--- src/rtl/uart_pkg.sv ---
// uart_pkg: shared types and constants for the configurable UART transmitter.
package uart_pkg;

  typedef enum logic [2:0] {
    IDLE   = 3'd0,
    START  = 3'd1,
    DATA   = 3'd2,
    PARITY = 3'd3,
    STOP   = 3'd4
  } uart_state_t;

  localparam logic [1:0] PAR_NONE = 2'b00;
  localparam logic [1:0] PAR_EVEN = 2'b01;
  localparam logic [1:0] PAR_ODD  = 2'b10;

  localparam int DBITS_MIN = 5;

  // Out-of-range data lengths are pulled into DBITS_MIN..max_bits rather than rejected.
  function automatic logic [3:0] clamp_dbits(input logic [3:0] cfg, input int max_bits);
    logic [3:0] res;
    res = cfg;
    if (cfg < 4'(DBITS_MIN)) res = 4'(DBITS_MIN);
    else if (cfg > 4'(max_bits)) res = 4'(max_bits);
    return res;
  endfunction

endpackage

--- src/rtl/uart_tx_cfg_bit_timer.sv ---
// uart_bit_timer: bit-period counter for the UART transmitter.
// Counts 0..CLKS_PER_BIT-1 and pulses o_BIT_END on the terminal count. With i_LONG set the
// period is doubled by a half flag, so two stop bits never need a wider counter.
module uart_bit_timer #(
  parameter int CLKS_PER_BIT = 87,
  parameter int CNT_W        = $clog2(CLKS_PER_BIT)
) (
  input  logic i_CLK,
  input  logic i_RST_N,
  input  logic i_CLR,
  input  logic i_LONG,
  output logic o_BIT_END
);

  localparam logic [CNT_W-1:0] TC = CNT_W'(CLKS_PER_BIT - 1);

  logic [CNT_W-1:0] r_cnt;
  logic             r_half;
  logic             w_tc;

  assign w_tc      = (r_cnt == TC);
  assign o_BIT_END = w_tc && (!i_LONG || r_half);

  // Count up to terminal count, then restart at zero; the half flag marks the first of two periods.
  always_ff @(posedge i_CLK) begin
    if (!i_RST_N || i_CLR) begin
      r_cnt  <= '0;
      r_half <= 1'b0;
    end else if (w_tc) begin
      r_cnt  <= '0;
      r_half <= !o_BIT_END;
    end else begin
      r_cnt  <= r_cnt + 1'b1;
    end
  end

endmodule

--- src/rtl/uart_tx_cfg.sv ---
// uart_tx_cfg: UART transmitter with runtime data length, stop-bit count and parity,
// plus a one-entry holding register for gapless back-to-back frames.
// Build option: define UART_TX_PARITY_EN to build the PARITY state and parity generator;
// otherwise i_CFG_PARITY is ignored and frames never carry a parity bit.
//
// state  | meaning
// IDLE   | line high, waiting for the holding register to fill
// START  | driving the start bit (0)
// DATA   | shifting out the snapshot data length, LSB first
// PARITY | driving the parity bit (UART_TX_PARITY_EN builds only)
// STOP   | driving one or two stop bits (1); relaunches if a byte is held
module uart_tx_cfg
  import uart_pkg::*;
#(
  parameter int CLKS_PER_BIT = 87,
  parameter int CNT_W        = $clog2(CLKS_PER_BIT),
  parameter int DATA_W       = 8
) (
  input  logic              i_CLK,
  input  logic              i_RST_N,
  input  logic              i_TX_DV,
  output logic              o_TX_READY,
  input  logic [DATA_W-1:0] i_TX_DATA,
  input  logic [3:0]        i_CFG_DBITS,
  input  logic              i_CFG_STOP2,
  input  logic [1:0]        i_CFG_PARITY,
  output logic              o_TX_SERIAL,
  output logic              o_TX_ACTIVE,
  output logic              o_TX_START,
  output logic              o_TX_DONE
);

  uart_state_t       r_state, w_state_nxt;
  logic [DATA_W-1:0] r_hold_data, r_shift, w_shift_nxt;
  logic              r_hold_full;
  logic [3:0]        r_nbits, r_bit_idx, w_idx_nxt, w_dbits;
  logic              r_stop2;
  logic              r_serial, r_active, r_start, r_done;
  logic              w_launch, w_done_nxt, w_serial_nxt, w_accept, w_bit_end;

  assign w_accept    = i_TX_DV && !r_hold_full;
  assign w_dbits     = clamp_dbits(i_CFG_DBITS, DATA_W);
  assign o_TX_READY  = !r_hold_full;
  assign o_TX_SERIAL = r_serial;
  assign o_TX_ACTIVE = r_active;
  assign o_TX_START  = r_start;
  assign o_TX_DONE   = r_done;

  uart_bit_timer #(
    .CLKS_PER_BIT (CLKS_PER_BIT),
    .CNT_W        (CNT_W)
  ) u_timer (
    .i_CLK     (i_CLK),
    .i_RST_N   (i_RST_N),
    .i_CLR     (r_state == IDLE),
    .i_LONG    ((r_state == STOP) && r_stop2),
    .o_BIT_END (w_bit_end)
  );

`ifdef UART_TX_PARITY_EN
  logic r_par_en, r_par_bit, w_par_calc, w_par_en_cfg;

  assign w_par_en_cfg = (i_CFG_PARITY == PAR_EVEN) || (i_CFG_PARITY == PAR_ODD);

  // Parity over only the bits that will be sent, inverted for odd parity.
  always_comb begin
    w_par_calc = 1'b0;
    for (int i = 0; i < DATA_W; i++) begin
      if (i < int'(w_dbits)) w_par_calc = w_par_calc ^ r_hold_data[i];
    end
    if (i_CFG_PARITY == PAR_ODD) w_par_calc = !w_par_calc;
  end

  // Parity mode and bit are snapshotted at launch alongside the data.
  always_ff @(posedge i_CLK) begin
    if (!i_RST_N) begin
      r_par_en  <= 1'b0;
      r_par_bit <= 1'b0;
    end else if (w_launch) begin
      r_par_en  <= w_par_en_cfg;
      r_par_bit <= w_par_calc;
    end
  end
`else
  logic w_unused_parity;
  assign w_unused_parity = ^i_CFG_PARITY;
`endif

  // Next state, shift/index updates and the line level for the next cycle.
  always_comb begin
    w_state_nxt = r_state;
    w_shift_nxt = r_shift;
    w_idx_nxt   = r_bit_idx;
    w_launch    = 1'b0;
    w_done_nxt  = 1'b0;
    case (r_state)
      IDLE: begin
        if (r_hold_full) begin
          w_launch    = 1'b1;
          w_state_nxt = START;
        end
      end
      START: begin
        if (w_bit_end) w_state_nxt = DATA;
      end
      DATA: begin
        if (w_bit_end) begin
          w_shift_nxt = r_shift >> 1;
          if (r_bit_idx == r_nbits - 4'd1) begin
            w_idx_nxt = '0;
`ifdef UART_TX_PARITY_EN
            w_state_nxt = r_par_en ? PARITY : STOP;
`else
            w_state_nxt = STOP;
`endif
          end else begin
            w_idx_nxt = r_bit_idx + 4'd1;
          end
        end
      end
      PARITY: begin
        if (w_bit_end) w_state_nxt = STOP;
      end
      STOP: begin
        if (w_bit_end) begin
          w_done_nxt = 1'b1;
          if (r_hold_full) begin
            w_launch    = 1'b1;
            w_state_nxt = START;
          end else begin
            w_state_nxt = IDLE;
          end
        end
      end
      default: w_state_nxt = IDLE;
    endcase
    if (w_launch) w_shift_nxt = r_hold_data;

    w_serial_nxt = 1'b1;
    case (w_state_nxt)
      START:   w_serial_nxt = 1'b0;
      DATA:    w_serial_nxt = w_shift_nxt[0];
`ifdef UART_TX_PARITY_EN
      PARITY:  w_serial_nxt = r_par_bit;
`endif
      default: w_serial_nxt = 1'b1;
    endcase
  end

  // State register with registered line and status outputs.
  always_ff @(posedge i_CLK) begin
    if (!i_RST_N) begin
      r_state   <= IDLE;
      r_shift   <= '0;
      r_bit_idx <= '0;
      r_nbits   <= '0;
      r_stop2   <= 1'b0;
      r_serial  <= 1'b1;
      r_active  <= 1'b0;
      r_start   <= 1'b0;
      r_done    <= 1'b0;
    end else begin
      r_state   <= w_state_nxt;
      r_shift   <= w_shift_nxt;
      r_bit_idx <= w_idx_nxt;
      r_serial  <= w_serial_nxt;
      r_active  <= (w_state_nxt != IDLE);
      r_start   <= w_launch;
      r_done    <= w_done_nxt;
      if (w_launch) begin
        r_nbits <= w_dbits;
        r_stop2 <= i_CFG_STOP2;
      end
    end
  end

  // Holding register: filled on accept, emptied when its byte launches.
  always_ff @(posedge i_CLK) begin
    if (!i_RST_N) begin
      r_hold_full <= 1'b0;
      r_hold_data <= '0;
    end else if (w_accept) begin
      r_hold_full <= 1'b1;
      r_hold_data <= i_TX_DATA;
    end else if (w_launch) begin
      r_hold_full <= 1'b0;
    end
  end

endmodule
--- config.mk ---
export PLATFORM = ihp-sg13g2
export DESIGN_NAME = uart_tx_cfg
export DESIGN_NICKNAME = d
export VERILOG_FILES = /design/src/rtl/uart_pkg.sv /design/src/rtl/uart_tx_cfg_bit_timer.sv /design/src/rtl/uart_tx_cfg.sv
export SDC_FILE = /design/constraint.sdc
export NUM_CORES = 1
export LEC_CHECK = 0
export ABC_CLOCK_PERIOD_IN_PS = 1750
export BUFFER_PORTS_ARGS = -buffer_cell sg13g2_buf_2
export CAP_MARGIN = 20
export CORE_MARGIN = 20
export CORE_UTILIZATION = 62
export CTS_CLUSTER_SIZE = 6
export DETAILED_ROUTE_END_ITERATION = 12
export PLACE_DENSITY = 0.88
export SETUP_SLACK_MARGIN = 0.02
export SYNTH_ARGS = -nofsm -noshare
export SYNTH_HDL_FRONTEND = slang
export SYNTH_SLANG_ARGS = --single-unit
export TNS_END_PERCENT = 5
--- constraint.sdc ---
create_clock -name i_CLK -period 1.75 [get_ports i_CLK]
set_input_delay 0.35 -clock i_CLK [delete_from_list [all_inputs] [get_ports i_CLK]]
set_output_delay 0.35 -clock i_CLK [all_outputs]
set_load 0.02 [all_outputs]
==> results.tsv, run 1 <==
metric	value	unit
status	finished, final reports clean	
die_y	116.3	µm
avgViaCountPerCell	5.414	
synthCells	215	
top_usage_layer	Metal2	
worst_slew_pin_slew	0.2467	ns
antenna_found_initial	0	
syn_area_per_cell	16.79	µm²
grt_max_degree	9	
slew-limit-headroom	90.16	%
clockPowerShare	22.7	%
yosysSeqAreaShare	55.63	%
cts_setup_buffers	0	
vias	1597	
drv_fanout	0	
fin_crit	1.411	ns
cts.htree.levels	3	
cts_resized	0	
gp_congestion	0.5083	
cts_buffers	9	
io-pin-count	23	
setup_viol	0	
nFillCells	224	
power_switching_share	16.17	%
core	5447	µm²
cts_tree	done	
rsz0062_at_grt	no	
cpMaxStageDelayCell	or4_1	
place.port_buffers	20	
num_rows	19	
cts_hold_buf	0	
seq_area	2009	µm²
irDropWorstVdd	3.924	mV
cts_sinks	41	
cp-end-kind	flop	
tns	0	ns
totalWireLength	5619	µm
drv_slew	0	
p_per_area	433.2	nW/µm²
ys_ff_latch	41	
wl_per_cell	19.05	µm
die_width	116.3	µm
power_leakage	93.70	nW
grt.metal2_usage	16.69	%
tap_cells	0	
route.detailed.drc	0	
finish.utilization	78.21	%
first_iter_violations	118	
grt.total_usage	6.017	%
cp_max_fo	8	
metal4_usage	0.06969	%
clockRootBuffer	buf_4	
hold_path_class	in2reg	
dpl.hpwl	4368	µm
insertion_delay	0.22	ns
syn2layout_area_growth	17.99	%
syn_area	3611	µm²
cp.required	1.85	ns
fin_nets	308	
drtAntennaViolNets	0	
power_switching	0.0002985	W
skew	0.008156	ns
worstSetupPathType	reg2reg	
crit_arrival	1.51	ns
start_util	66.29	%
multi_input_area	1488	µm²
finalHoldViolations	0	
cts.path.max_buffers	2	
intPower	0.001547	W
combinationalPowerShare	6.1	%
maxCapViolCount	0	
path_cells	nand3b_1, or4_1, a21o_1, buf_1, nor3_1, a21oi_1, nor2_1	
max_stage_delay	0.26	ns
drtPass1Iterations	4	
grt_pass1_wl	9230	µm
min_period_over_period	80.64	%
yosys_warnings	1	
overflow	0	
grt_pass1_vias	1608	
yosysUniqueCellTypes	27	
dieArea	13530	µm²
use_metal3	8.385	%
fmax	0.7086	GHz
diodes	0	
clk_pin_slew_worst_paths	0.04	ns
cp-start-kind	flop	
drive_gt1_share	10.51	%
seqPwrFrac	71.2	%
-- power groups by stage --
stage | registers [W] | clock network [W] | logic [W]
2_1_floorplan | 0.00133 | 0 | 0.0000718
3_3_place_gp | 0.00133 | 0 | 0.000106
3_5_place_dp | 0.00133 | 0 | 0.000110
4_1_cts | 0.00131 | 0.000426 | 0.000111
5_1_grt | 0.00132 | 0.000461 | 0.000125
6_report | 0.00131 | 0.000419 | 0.000112
-- metal layers --
metal	part of all wire, %	vias up	wire length [µm]
Metal1	-	866	-
Metal2	57	698	3185
Metal3	41	33	2286
Metal4	2.6	0	147
Metal5	0	-	0
-- per-stage QoR --
stage / cell area (µm²) / setup WS, ns / cells / power, W / hold slack (ns)
2_1_floorplan: 3901 / 0.5731 / 255 / 0.001402 / 0.2735
5_1_grt: 4260 / 0.2212 / 295 / 0.001902 / 0.2864
4_1_cts: 4260 / 0.3614 / 295 / 0.001851 / 0.2934
3_3_place_gp: 4091 / 0.4726 / 279 / 0.001436 / 0.2800
6_report: 4260 / 0.3387 / 295 / 0.001845 / 0.2995
3_5_place_dp: 4091 / 0.4342 / 279 / 0.001441 / 0.2966
-- cells by family (layout without fill, tap and decap cells) --
family	after synthesis	in the layout	synth area share [%]
XOR/XNOR	13	13	5.227
AND/OR/NAND/NOR	100	100	22.97
AO/OA/AOI/OAI	44	44	12.00
other	1	41	0.2010
buffers and inverters	14	54	2.965
flip-flops	41	41	55.63
multiplexers	2	2	1.005
-- cells in the final DEF (no fill, tap or decap), drive strengths merged --
cell / instances
dfrbpq: 41
tiehi: 41
buf: 39
nand2: 32
a21oi: 27
nor2: 26
nand2b: 16
inv: 15
a22oi: 8
nand3: 7
xor2: 7
xnor2: 6
nor3: 6
nor2b: 4
and2: 4
o21ai: 4
a21o: 4
nand3b: 2
mux2: 2
nor4: 1
a221oi: 1
or4: 1
nand4: 1
-- path summary, 6_finish.rpt --
path / startpoint / end / slack, ns / depth (start not counted)
min: i_TX_DATA[0] / r_hold_data[0] / 0.30 / 3
max reg2reg: u_timer.r_cnt[0] / r_nbits[1] / 0.34 / 7
max: u_timer.r_cnt[0] / r_nbits[1] / 0.34 / 7
min reg2reg: r_shift[6] / r_shift[6] / 0.31 / 2
-- cells in the mapped netlist --
cell type	n	share of area, %
inv_1	8	1.2
nor2_1	25	5.0
nand3b_1	2	0.70
buf_2	2	0.50
dfrbpq_1	41	56
a21o_1	4	1.4
tiehi	1	0.20
nand2b_1	16	4.0
mux2_1	2	1.0
nand3_1	7	1.8
o21ai_1	4	1.0
nor3_2	1	0.45
nand2_1	32	6.4
or4_1	1	0.40
buf_1	3	0.60
nor2b_1	4	1.0
a21oi_1	27	6.8
nor2_2	1	0.30
xnor2_1	6	2.4
xor2_1	7	2.8
a22oi_1	8	2.4
buf_8	1	0.65
nor3_1	5	1.3
a221oi_1	1	0.40
nor4_1	1	0.30
nand4_1	1	0.30
and2_1	4	1.0
-- flip-flops by register name (all words and copies together), names as in the netlist --
| signal | flops |
|---|---|
| r_nbits | 4 |
| u_timer.r_cnt | 7 |
| o_TX_SERIAL | 1 |
| o_TX_ACTIVE | 1 |
| r_stop2 | 1 |
| o_TX_START | 1 |
| r_bit_idx | 4 |
| u_timer.r_half | 1 |
| r_hold_full | 1 |
| o_TX_DONE | 1 |
| r_shift | 8 |
| r_state | 3 |
| r_hold_data | 8 |
-- cell type report --
| cell class | count | area share, % |
|---|---|---|
| Sequential cell | 41 | 47.15 |
| Timing Repair Buffer | 30 | 5.963 |
| Clock inverter | 7 | 0.8944 |
| Inverter | 8 | 1.022 |
| Multi-Input combinational cell | 159 | 34.92 |
| Tie cell | 41 | 6.985 |
| Clock buffer | 9 | 3.066 |
-- worst max-delay path: cells and delay by family, from the launching register on --
kind            cells  cell delay [ns]
flops               1             0.21
buf+inv             1             0.16
simple gates        4             0.67
compound gates      2             0.25
No activity file was read; power rests on OpenSTA's default activity.
==> run 2: changes to the inputs <==
Settings changed: ABC_CLOCK_PERIOD_IN_PS 1750 to 1500, CORE_UTILIZATION 62 to 57, PLACE_DENSITY 0.88 to 0.82.
Clock period 1.75 ns to 1.5 ns, I/O delays scaled along.
==> run 2 against run 1 <==
Effect of this change: combinational power grew 16%; core utilization decreased by 7.0 points; critical path depth down 1; register-to-register slack worse by 0.13 ns; clock power up 17%; non-clock buffer count did not move; sequential cell count is the same.
==> results.tsv, run 2 (synthesis results as in run 1) <==
metric	value	unit	change
status	finished, final reports clean		unchanged
reg2reg_slack	0.21	ns	was 0.34 ns
worstSetupPathType	reg2reg		unchanged
die_width	119.6	µm	was 116.3 µm
clockRootBuffer	buf_4		unchanged
diodes	0		unchanged
drv_slew	0		unchanged
p_per_area	505.5	nW/µm²	was 433.2 nW/µm²
totalWireLength	5554	µm	was 5619 µm
cts_tree	done		unchanged
cts.path.max_buffers	2		unchanged
reg2reg_from	u_timer.r_cnt[0]		unchanged
grt_pass1_wl	9100	µm	was 9230 µm
clk_pin_slew_worst_paths	0.04	ns	about the same
hold_end	r_hold_data[6]		was r_hold_data[0]
power_leakage	122.7	nW	was 93.70 nW
vias	1568		was 1597
cp-end-kind	flop		unchanged
min_period_over_period	86.24	%	was 80.64%
tap_cells	0		unchanged
tns	0	ns	unchanged
first_iter_violations	122		was 118
p_total	0.002156	W	was 0.001845 W
place.port_buffers	20		unchanged
grt.total_usage	5.812	%	was 6.017%
fin_nets	308		unchanged
finalHoldViolations	0		unchanged
slew-limit-headroom	90.96	%	was 90.16%
core	5988	µm²	was 5447 µm²
insertion_delay	0.23	ns	was 0.22 ns
overflow	0		unchanged
grt_max_degree	9		unchanged
whs	0.2403	ns	was 0.2995 ns
r2r_cells	6		was 7
drive_gt1_share	10.85	%	was 10.51%
dieArea	14300	µm²	was 13530 µm²
route.detailed.drc	0		unchanged
wl_per_cell	18.83	µm	was 19.05 µm
r2r-end	r_shift[5]		was r_nbits[1]
die_y	119.6	µm	was 116.3 µm
cp-start-kind	flop		unchanged
maxCapViolCount	0		unchanged
setup_viol	0		unchanged
num_rows	20		was 19
avgViaCountPerCell	5.315		was 5.414
skew	0.005287	ns	was 0.008156 ns
hold_path_class	in2reg		unchanged
final_cell_mix	dfrbpq_1, tiehi, nand2_1		unchanged
rsz0062_at_grt	no		unchanged
cts.htree.levels	3		unchanged
grt_pass1_vias	1603		was 1608
hold_depth	3		unchanged
drtAntennaViolNets	0		unchanged
drv_fanout	0		unchanged
cts_sinks	41		unchanged
worst_slew_pin_slew	0.2267	ns	was 0.2467 ns
cp.required	1.60	ns	was 1.85 ns
top_regs	r_hold_data (8), r_shift (8), u_timer.r_cnt (7)		unchanged
irDropWorstVdd	7.648	mV	was 3.924 mV
start_util	60.30	%	was 66.29%
antenna_found_initial	0		unchanged
hold_start	i_TX_DATA[6]		was i_TX_DATA[0]
fmax	0.7731	GHz	was 0.7086 GHz
drtPass1Iterations	4		unchanged
cts_buffers	9		unchanged
fin_crit	1.294	ns	was 1.411 ns
gp_congestion	0.5020		was 0.5083
syn2layout_area_growth	18.14	%	was 17.99%
io-pin-count	23		unchanged
crit_arrival	1.39	ns	was 1.51 ns
dpl.hpwl	4247	µm	was 4368 µm
cp_max_fo	6		was 8
## run 2: power by group
group / total [W] / switching, W / internal (W)
logic: 0.000130 / 0.0000789 / 0.0000515
clock network: 0.000492 / 0.000258 / 0.000234
registers: 0.00153 / 0.0000147 / 0.00152
total: 0.00216 / 0.000351 / 0.00180
## run 2: per-layer routing
layer	up-vias	track usage, %	share of wire, %	wire length (µm)
Metal5	-	0	0	0
Metal4	0	0	2.6	143
Metal3	39	8.704	43	2400
Metal2	660	15.43	54	3010
Metal1	869	-	-	-
## run 2: final cells by class
| cell class | instances | area (µm²) |
|---|---|---|
| tie cells | 41 | 297.6 |
| flip-flops and latches | 41 | 2009 |
| multi-input cells | 159 | 1493 |
| inverters | 8 | 43.55 |
| fillers | 298 | 1722 |
| clock inverters | 7 | 38.10 |
| repair buffers | 30 | 254.0 |
| clock buffers | 9 | 130.6 |
## run 2: timing repair
action,in CTS,in global routing
hold buffers,0,0
gates resized for setup,0,1
setup buffers,0,0
endpoints found under the setup margin,0,7
## run 2: how the worst max path moves through the flow
stage                      from            to  cells past startpoint
4_1_cts        u_timer.r_cnt[0]    r_shift[5]                      6
2_1_floorplan  u_timer.r_cnt[0]  r_bit_idx[3]                      7
3_3_place_gp   u_timer.r_cnt[0]    r_shift[5]                      6
5_1_grt        u_timer.r_cnt[0]    r_shift[5]                      6
6_report       u_timer.r_cnt[0]    r_shift[5]                      6
3_5_place_dp   u_timer.r_cnt[0]    r_shift[5]                      6
## run 2: stage by stage
| stage | instance area (µm²) | setup slack [ns] | util [%] | cells |
|---|---|---|---|---|
| floorplan | 3901 | 0.3231 | - | 255 |
| global placement | 4091 | 0.1511 | 68.33 | 279 |
| detailed placement | 4091 | 0.1145 | 68.33 | 279 |
| CTS | 4260 | 0.09497 | 71.15 | 295 |
| global route | 4266 | 0.08066 | 71.24 | 295 |
| finish | 4266 | 0.2065 | 71.24 | 295 |
## run 2: worst max-delay path, stage by stage, from the launching register on
cell and delay (ns):
dfrbpq_1 0.22, nand3b_1 0.16, or4_1 0.27, a21oi_2 0.17, buf_1 0.17, a22oi_1 0.10, a21oi_1 0.07
==> run 3: changes to the inputs <==
Settings changed: ABC_CLOCK_PERIOD_IN_PS 1500 to 1200.
Clock period 1.5 ns to 1.2 ns, I/O delays scaled along.
==> run 3 against run 2 <==
Effect of this change: the run now ends with setup timing unresolved; clock power rose by 21%; first-iteration DRC count down 30%; sequential share of layout area decreased by 1.7 points; highest routed layer unchanged; critical path type unchanged.
==> results.tsv, run 3 (synthesis results as in run 1) <==
metric	value	unit	change
antenna_found_initial	0		unchanged
max_stage_delay	0.20	ns	was 0.27 ns
dpl.hpwl	4330	µm	was 4247 µm
cp.required	1.30	ns	was 1.60 ns
cts_tree	done		unchanged
finalHoldViolations	0		unchanged
die_y	119.6	µm	unchanged
place_area	4175	µm²	was 4091 µm²
maxCapViolCount	0		unchanged
drive_gt1_share	14.94	%	was 10.85%
combinationalPowerShare	6.6	%	was 6.1%
p_per_area	606.4	nW/µm²	was 505.5 nW/µm²
intPower	0.002264	W	was 0.001805 W
path_cells	nand3b_1, nor3_2, buf_8, nand3_1, a21o_1, a21o_1, nand3b_1		was nand3b_1, or4_1, a21oi_2, buf_1, a22oi_1, a21oi_1
vias	1600		was 1568
seq_area	2012	µm²	was 2009 µm²
hold_path_class	in2reg		unchanged
rsz0062_at_grt	yes		was no
skew	0.004222	ns	was 0.005287 ns
worst_slew_pin_slew	0.2467	ns	was 0.2267 ns
power_leakage	114.8	nW	was 122.7 nW
fin_crit	1.208	ns	was 1.294 ns
min_period_over_period	100.7	%	was 86.24%
violations	setup timing		
hold_depth	3		unchanged
power_switching_share	15.74	%	was 16.29%
overflow	0		unchanged
multi_input_area	1526	µm²	was 1493 µm²
num_rows	20		unchanged
start_util	60.30	%	unchanged
fin_ws	-0.008387	ns	was 0.2065 ns
final_cell_mix	tiehi, dfrbpq_1, nand2_1		was dfrbpq_1, tiehi, nand2_1
dieArea	14300	µm²	unchanged
whs	0.1868	ns	was 0.2403 ns
seqPwrFrac	71.3	%	was 71.1%
worstSetupPathType	reg2reg		unchanged
route.detailed.drc	0		unchanged
cts_hold_buf	0		unchanged
grt_max_degree	9		unchanged
slew-limit-headroom	90.16	%	was 90.96%
wl_per_cell	18.07	µm	was 18.83 µm
power_switching	0.0004229	W	was 0.0003512 W
fin_nets	321		was 308
cpMaxStageDelayCell	nor3_2		was or4_1
first_iter_violations	86		was 122
status	finished, violations left		was finished, final reports clean
clk_pin_slew_worst_paths	0.04	ns	about the same
grt_pass1_wl	9165	µm	was 9100 µm
totalWireLength	5565	µm	was 5554 µm
avgViaCountPerCell	5.195		was 5.315
cp-start-kind	flop		unchanged
cts_buffers	9		unchanged
drtAntennaViolNets	0		unchanged
drtPass1Iterations	4		unchanged
io-pin-count	23		unchanged
cp_max_fo	6		unchanged
metal2_length	3099	µm	was 3010 µm
nFillCells	287		was 298
place.port_buffers	20		unchanged
tns	-0.008387	ns	was 0 ns
diodes	0		unchanged
cts_sinks	41		unchanged
drv_slew	0		unchanged
fmax	0.8275	GHz	was 0.7731 GHz
insertion_delay	0.22	ns	was 0.23 ns
clockPowerShare	22.2	%	was 22.8%
gp_congestion	0.4979		was 0.5020
cp-end-kind	flop		unchanged
finish.utilization	74.00	%	was 71.24%
r2r_cells	7		was 6
metal4_length	129	µm	was 143 µm
top_regs	r_hold_data (8), r_shift (8), u_timer.r_cnt (7)		unchanged
tap_cells	0		unchanged
syn2layout_area_growth	22.71	%	was 18.14%
finalInstanceArea	4431	µm²	was 4266 µm²
layout_commonest_cell	tiehi		
cts.path.max_buffers	2		unchanged
die_width	119.6	µm	unchanged
irDropWorstVdd	9.407	mV	was 7.648 mV
core	5988	µm²	unchanged
grt_pass1_vias	1625		was 1603
drv_fanout	0		unchanged
wl_metal3	2336	µm	was 2400 µm
setup_viol	1		was 0
grt.total_usage	5.819	%	was 5.812%
clockRootBuffer	buf_4		unchanged
cts.htree.levels	3		unchanged
crit_arrival	1.31	ns	was 1.39 ns
==> run 3: layout make-up <==
class	count	share of cell area [%]
clock buffer	9	2.948
clock inverter	7	0.8600
inverter	8	0.9828
multi-input combinational	159	34.44
sequential	41	45.41
tie	41	6.716
timing repair buffer	43	8.640
==> run 3: power by group through the flow <==
stage / clock (W) / combinational [W] / sequential [W]
floorplan: 0 / 0.000105 / 0.00194
global placement: 0 / 0.000163 / 0.00194
detailed placement: 0 / 0.000167 / 0.00194
CTS: 0.000613 / 0.000169 / 0.00192
global route: 0.000664 / 0.000196 / 0.00192
finish: 0.000595 / 0.000176 / 0.00192
==> run 3: stage by stage <==
step | cells | total power [W] | setup slack [ns]
detailed placement | 289 | 0.002105 | -0.04957
finish | 308 | 0.002687 | -0.008387
global route | 308 | 0.002777 | -0.08517
global placement | 289 | 0.002100 | 0.01246
floorplan | 255 | 0.002045 | 0.02310
CTS | 305 | 0.002697 | 0.004773
==> run 3: final timing paths <==
path,from,end,slack [ns]
setup / recovery,u_timer.r_cnt[0],o_TX_ACTIVE,-0.008
hold / removal,i_TX_DATA[2],r_hold_data[2],0.19
setup reg to reg,u_timer.r_cnt[0],o_TX_ACTIVE,-0.008
hold reg to reg,r_shift[4],r_shift[4],0.30
==> run 3: what timing repair did <==
item / in CTS / in global routing
gates resized for setup: 2 / 13
setup buffers: 0 / 3
pin swaps: 0 / 9
setup endpoints to repair: 11 / 20
==> run 3: per-layer routing <==
layer	track usage [%]	share of wire, %	vias up
Metal3	8.654	42	32
Metal2	15.53	56	672
Metal1	-	-	896
Metal5	0	0	-
Metal4	0	2.3	0
==> run 3: critical path, delay by kind of cell, from the launching register on <==
kind / cells / cell delay (ns)
buffers and inverters: 1 / 0.13
and+or+nand+nor: 4 / 0.51
DFF: 1 / 0.18
AOI/OAI and AO/OA: 2 / 0.27
